==> config.mk <==
export PLATFORM = asap7
export DESIGN_NAME = dac_update_scheduler
export DESIGN_NICKNAME = d
export VERILOG_FILES = /design/src/rtl/dac_sched_pkg.sv /design/src/rtl/dac_sched_chan.sv /design/src/rtl/dac_update_scheduler.sv
export SDC_FILE = /design/constraint.sdc
export NUM_CORES = 1
export LEC_CHECK = 0
export CAP_MARGIN = 5
export CELL_PAD_IN_SITES_DETAIL_PLACEMENT = 1
export CELL_PAD_IN_SITES_GLOBAL_PLACEMENT = 1
export CORE_ASPECT_RATIO = 0.6
export CORE_MARGIN = 1.5
export CORE_UTILIZATION = 30
export CORNER = WC
export DETAILED_ROUTE_END_ITERATION = 10
export DONT_BUFFER_PORTS = 1
export HOLD_SLACK_MARGIN = 6.0
export PLACE_DENSITY = 0.58
export SYNTH_ARGS = -nofsm -noshare
export SYNTH_HDL_FRONTEND = slang
export SYNTH_SLANG_ARGS = --single-unit
export TNS_END_PERCENT = 30
==> constraint.sdc <==
# times in ps, capacitances in fF
create_clock -name clk -period 610 [get_ports clk]
set_clock_uncertainty 15 [all_clocks]
set_input_delay 91.5 -clock clk [delete_from_list [all_inputs] [get_ports clk]]
set_output_delay 91.5 -clock clk [all_outputs]
set_load 5 [all_outputs]
==> src/rtl/dac_sched_pkg.sv <==
// dac_sched_pkg: shared state encoding, widths and DAC operating-mode codes.
package dac_sched_pkg;
    typedef enum logic [1:0] {ST_IDLE, ST_LOAD, ST_START, ST_WAIT} state_e;
    localparam int DAC_DATA_W = 12;
    localparam int DAC_PD_W = 2;
    localparam logic [DAC_PD_W-1:0] PD_NORMAL = 2'b00;
    localparam logic [DAC_PD_W-1:0] PD_1K = 2'b01;
    localparam logic [DAC_PD_W-1:0] PD_100K = 2'b10;
    localparam logic [DAC_PD_W-1:0] PD_HIZ = 2'b11;
endpackage

==> src/rtl/dac_sched_chan.sv <==
// dac_sched_chan: one-deep sample holding register with valid/ready handshake.
module dac_sched_chan
    import dac_sched_pkg::*;
(
    input  logic                  clk,
    input  logic                  rst_i,
    input  logic [DAC_DATA_W-1:0] data_i,
    input  logic                  valid_i,
    output logic                  ready_o,
    input  logic                  clear_i,
    output logic                  pending_o,
    output logic [DAC_DATA_W-1:0] data_o
);
    logic                  pending_q, pending_d;
    logic [DAC_DATA_W-1:0] data_q, data_d;
    logic                  take;

    assign take = valid_i & ~pending_q;
    // clear only drops a sample that was already held; a fresh accept survives
    always_comb begin
        pending_d = take | (pending_q & ~clear_i);
        data_d = take ? data_i : data_q;
    end

    always_ff @(posedge clk or posedge rst_i) begin
        if (rst_i) begin
            pending_q <= 1'b0;
            data_q <= '0;
        end else begin
            pending_q <= pending_d;
            data_q <= data_d;
        end
    end

    assign ready_o = ~pending_q;
    assign pending_o = pending_q;
    assign data_o = data_q;
endmodule

==> src/rtl/dac_update_scheduler.sv <==
// dac_update_scheduler: buffers two DAC channels and launches spaced update frames,
// optionally pairing both channels with a timeout.
module dac_update_scheduler
    import dac_sched_pkg::*;
#(
    parameter int FRAME_CYCLES = 360,
    parameter int SYNC_TIMEOUT = 1024
) (
    input  logic                  clk,
    input  logic                  rst_i,
    input  logic                  enable_i,
    input  logic                  sync_mode_i,
    input  logic [DAC_DATA_W-1:0] ch0_data_i,
    input  logic                  ch0_valid_i,
    output logic                  ch0_ready_o,
    input  logic [DAC_DATA_W-1:0] ch1_data_i,
    input  logic                  ch1_valid_i,
    output logic                  ch1_ready_o,
    input  logic [DAC_PD_W-1:0]   pd0_i,
    input  logic [DAC_PD_W-1:0]   pd1_i,
    output logic                  dac_en_o,
    output logic [DAC_DATA_W-1:0] dac_data0_o,
    output logic [DAC_DATA_W-1:0] dac_data1_o,
    output logic                  dac_upd0_o,
    output logic                  dac_upd1_o,
    output logic [DAC_PD_W-1:0]   dac_pd0_o,
    output logic [DAC_PD_W-1:0]   dac_pd1_o,
    output logic                  busy_o,
    output logic [15:0]           frame_cnt_o
);
    localparam int WW = FRAME_CYCLES > 1 ? $clog2(FRAME_CYCLES) : 1;
    localparam int TW = SYNC_TIMEOUT > 1 ? $clog2(SYNC_TIMEOUT) : 1;
    localparam logic [WW-1:0] WAIT_LOAD = WW'(FRAME_CYCLES - 1);
    localparam logic [TW-1:0] TO_MAX = TW'(SYNC_TIMEOUT - 1);

    state_e                state_q;
    logic [WW-1:0]         wait_q;
    logic [TW-1:0]         to_q, to_d;
    logic [1:0]            pending, upd_q;
    logic [DAC_DATA_W-1:0] hold0, hold1, data0_q, data1_q;
    logic [DAC_PD_W-1:0]   pd0_q, pd1_q;
    logic                  en_q, busy_q;
    logic [15:0]           cnt_q;
    logic                  one_pending, launch;

    // a channel is cleared by its own update pulse, so only delivered samples are dropped
    dac_sched_chan u_ch0 (
        .clk(clk), .rst_i(rst_i), .data_i(ch0_data_i), .valid_i(ch0_valid_i),
        .ready_o(ch0_ready_o), .clear_i(upd_q[0]), .pending_o(pending[0]), .data_o(hold0)
    );
    dac_sched_chan u_ch1 (
        .clk(clk), .rst_i(rst_i), .data_i(ch1_data_i), .valid_i(ch1_valid_i),
        .ready_o(ch1_ready_o), .clear_i(upd_q[1]), .pending_o(pending[1]), .data_o(hold1)
    );

    assign one_pending = ^pending;
    assign launch = (state_q == ST_IDLE) & enable_i &
                    (sync_mode_i ? (&pending | (one_pending & (to_q == TO_MAX))) : |pending);

    always_comb begin
        to_d = (state_q == ST_IDLE && sync_mode_i && one_pending)
             ? ((to_q == TO_MAX) ? to_q : to_q + TW'(1)) : '0;
    end

    always_ff @(posedge clk or posedge rst_i) begin
        if (rst_i) to_q <= '0;
        else to_q <= to_d;
    end

    always_ff @(posedge clk or posedge rst_i) begin
        if (rst_i) begin
            state_q <= ST_IDLE;
            wait_q <= '0;
            upd_q <= '0;
            data0_q <= '0;
            data1_q <= '0;
            pd0_q <= '0;
            pd1_q <= '0;
            en_q <= 1'b0;
            busy_q <= 1'b0;
            cnt_q <= '0;
        end else begin
            upd_q <= '0;
            en_q <= 1'b0;
            case (state_q)
                ST_IDLE: if (launch) begin
                    state_q <= ST_LOAD;
                    busy_q <= 1'b1;
                    upd_q <= pending;
                    if (pending[0]) data0_q <= hold0;
                    if (pending[1]) data1_q <= hold1;
                    pd0_q <= pd0_i;
                    pd1_q <= pd1_i;
                end
                ST_LOAD: begin
                    state_q <= ST_START;
                    en_q <= 1'b1;
                    cnt_q <= cnt_q + 16'd1;
                    wait_q <= WAIT_LOAD;
                end
                ST_START: state_q <= ST_WAIT;
                default: begin
                    if (wait_q == '0) begin
                        state_q <= ST_IDLE;
                        busy_q <= 1'b0;
                    end else begin
                        wait_q <= wait_q - WW'(1);
                    end
                end
            endcase
        end
    end

    assign dac_en_o = en_q;
    assign dac_data0_o = data0_q;
    assign dac_data1_o = data1_q;
    assign dac_upd0_o = upd_q[0];
    assign dac_upd1_o = upd_q[1];
    assign dac_pd0_o = pd0_q;
    assign dac_pd1_o = pd1_q;
    assign busy_o = busy_q;
    assign frame_cnt_o = cnt_q;
endmodule

==> summary.md <==
| Metric | Value |
|---|---|
| I/O pin total | `84` |
| Synth warn | `1` |
| Global-route track usage on M3 | `about a tenth` |
| Critical path required time | `about 670 ps` |
| Worst min-delay path category | `in2async` |
| Peak supply drop | `1.29 mV` |
| Initial detailed-routing violation count | `64` |
| GRT Resource Usage Total | `under 10%` |
| Initial core utilization | `30.4%` |
| Worst setup slack after placement | `~85 ps` |
| Routability-driven placement congestion ratio | `0.530` |
| Placement-stage cell area | `between 70 and 80 µm²` |
| Fillers | `1220` |
| Post CTS Setup Buffer Count | `0` |
| Pins Over Slew Limit | `0` |
| Clock share of power | `20.9%` |
| Net count of the finished layout | `around 600` |
| Final Setup Violations | `0` |
| Number of global-route vias before repair | `~4100` |
| Combinational fraction of design power | `a little under a third` |
| FP Rows | `between 40 and 50` |
| Power per unit of standard cell area | `5270 mW/mm²` |
| Share of flip-flops with an asynchronous set or reset | `between 90% and 100%` |
| Number of distinct library cell variants in the gate-level netlist after synthesis | `34` |
| Critical Path AT | `between 600 and 700 ps` |
| Post-synthesis sequential element count | `95` |
| Most repeated cell in the gate-level netlist after synthesis | `DFFASRHQNx1` |
| Kind of launch point of the worst setup path | `flop` |
| TritonCTS clock tree | `done` |
| CTS H-tree depth | `3` |
| Antenna Violating Nets Remaining | `0` |
| Worst Hold Margin | `roughly 22 ps` |
| Slew at the pin closest to its max-slew limit | `around 240 ps` |
| Relative max-transition margin | `around a quarter` |
| Cell type with the highest aggregate area in the netlist | `DFFASRHQNx1` |
| Combined area of the multi-input logic cells | `24.9 µm²` |
| Largest fanout of any net on the critical path | `17` |
| Unrepaired setup endpoints after global routing | `false` |
| Worst-case setup margin in the final layout | `57.6 ps` |
| Switching Share | `approximately a third` |
| # DRC | `0` |
| Internal power of the cells | `roughly 270 µW` |
| Worst Setup Path Type | `reg2reg` |
| Area added between synthesis and finish | `17.0%` |
| GRT M2 Usage | `between 10% and 20%` |
| Area enclosed by the die boundary | `~320 µm²` |
| Total number of vias | `4249` |
| Via/cell ratio | `between 6 and 7` |
| Min Tclk post-route | `around 550 ps` |
| Wire length of the first global-routing pass | `approximately 2200 µm` |
| Floorplan die height | `approximately 14 µm` |
| Overall overflow remaining after global route | `0` |
| Average detailed-routed wire length per instance | `approximately 2.2 µm` |
| Total iterations of the first detailed-routing run | `4` |
| Clock net sink count | `95` |
| Accumulated negative setup slack | `0 ps` |
| CTS root buffer | `BUFx4` |
| Non-filler cells, final | `roughly 650` |
| Ant. Diodes | `0` |
| Sum of net half-perimeters after detailed placement | `between 1000 and 1500 µm` |
| Area taken by flip-flops and latches | `36.0 µm²` |
| Leakage component of the power | `0.721 µW` |
| Cell total after placement | `just under 600` |
| Number of buffer cells added on primary ports | `0` |
| Final Instance Area | `between 70 and 80 µm²` |
| Floorplan Core Area | `217 µm²` |
| Detailed Route WL | `roughly 1400 µm` |
| M4 GRT Util | `approximately 3.4%` |
| Leading register cell type out of synthesis | `DFFASRHQNx1` |
| Sequential power share | `about half` |
| Gate Count Post-Synth | `420` |
| Clock buffers created by TritonCTS | `9` |
| List of most frequent post-synthesis cells | `95 x DFFASRHQNx1, 66 x INVx1, 58 x OA21x2` |
| Max Clk Rate | `between 1.5 and 2 GHz` |
| Final Hold Fails | `0` |
| Part of the Yosys area used for sequential elements | `roughly 55%` |
| Max-cap check violation count | `0` |
| Most used routing layer in global routing | `M2` |
| Post-synthesis cell area | `between 60 and 70 µm²` |
| Pin count of the biggest net entering global routing | `65` |
| Area share of the largest cell type after synthesis | `about 55%` |
| Die width | `between 20 and 25 µm` |
| Clock edge transition at the registers on the reported setup and hold paths | `approximately 41 ps` |
| Outcome | `finished, final reports clean` |
| Worst setup EP type | `flop` |
| Fraction of final layout cells sized beyond drive strength 1 | `32.3%` |
| Final clock period utilization by the worst path | `between 90% and 100%` |
| Area contributors post-synth | `DFFASRHQNx1 55%, OA21x2 9.0%, AOI21x1 4.8%` |
| Avg Synthesized Cell Area | `between 0.15 and 0.2 µm²` |
| Clock Tree Buf Depth | `2` |
| Switching power of the nets | `approximately 130 µW` |
| Clock latency on the worst-skew pair | `about 98 ps` |
## per-stage QoR
| stage | total power [µW] | util [%] |
|---|---|---|
| after global placement | 303 | 32.8 |
| after floorplan | 296 | - |
| after CTS | 408 | 35.4 |
| final | 406 | 35.6 |
| after global routing | 423 | 35.6 |
| after detailed placement | 305 | 32.8 |
## worst max-delay path, cell delays in order, from the launching register on
cell         delay, ps
DFFASRHQNx1        122
OR4x1               74
OA31x2             108
BUFx2               89
OR2x2               57
OA21x2              33
BUFx2               25
## cell usage in the layout, fill, tap and decap left out, types with 2 or more instances in the layout
master,netlist,layout
BUFx2,22,66
AOI21x1,27,27
OA21x2,58,58
BUFx3,3,2
AO21x1,5,5
INVx1,66,65
OR5x1,2,2
NAND2x1,35,35
BUFx8,0,2
AND5x1,3,3
INVx3,0,2
OR4x2,3,3
XNOR2x2,12,12
BUFx4,0,9
OAI21x1,14,14
AND3x1,7,7
OR2x2,9,9
OR2x4,2,2
NOR2x1,10,10
DFFASRHQNx1,95,95
OR3x1,10,10
TIEHIx1,1,95
OA211x2,7,7
OR4x1,9,9
XNOR2x1,3,3
AND2x2,6,6
## timing repair
action,in CTS,in global routing
hold buffers,51,6
gates resized for setup,0,0
endpoints found under the hold margin,62,6
## path summary, 6_finish.rpt
kind	startpoint	cells after the start	slack, ps	end
worst max register to register	to_q[0]	6	58	dac_pd0_o[1]
min in group clk	ch1_data_i[9]	3	34	u_ch1.data_o[9]
worst min register to register	u_ch1.data_o[6]	1	63	dac_data1_o[6]
worst min-delay path	rst_i	2	22	frame_cnt_o[2]
worst max-delay path	to_q[0]	6	58	dac_pd0_o[1]
max in group asynchronous	rst_i	3	378	u_ch0.data_o[2]
## flip-flops by register name, indices dropped and copies added, names as in the netlist, 2 cells and up
register,count
dac_pd1_o,2
dac_pd0_o,2
dac_data0_o,12
dac_data1_o,12
state_q,2
u_ch1.data_o,12
upd_q,2
to_q,10
frame_cnt_o,16
wait_q,9
u_ch0.data_o,12
## metal layers
metal	wire (µm)	share of wire, %
M2	595	41
M3	657	46
M4	144	10
M5	43	3.0
M6	0	0
M7	0	0
## power by group through the flow
stage	Combinational, µW	Clock [µW]	Sequential (µW)
global route	131	92.5	200
CTS	123	87.1	197
floorplan	100	0	196
finish	124	85.0	197
global placement	102	0	201
detailed placement	104	0	201
## layout make-up
type,instances,share of cell area (%)
clock buffers,14,2.10
clock inverters,2,0.189
inverters,66,3.80
multi-input cells,232,32.3
flip-flops and latches,95,46.7
well taps,84,3.18
tie cells,95,5.39
repair buffers,66,6.28
## cell families (layout without fill, tap and decap cells)
family | Yosys count | count (layout) | synth area share, %
AND/OR/NAND/NOR | 100 | 100 | 14.5
buffers and inverters | 92 | 148 | 7.44
flip-flops | 95 | 95 | 54.7
AO/OA/AOI/OAI | 116 | 116 | 19.4
other | 1 | 95 | 0.0664
XOR/XNOR | 16 | 16 | 3.96
Note: power is estimated with default switching activity, not from simulation.
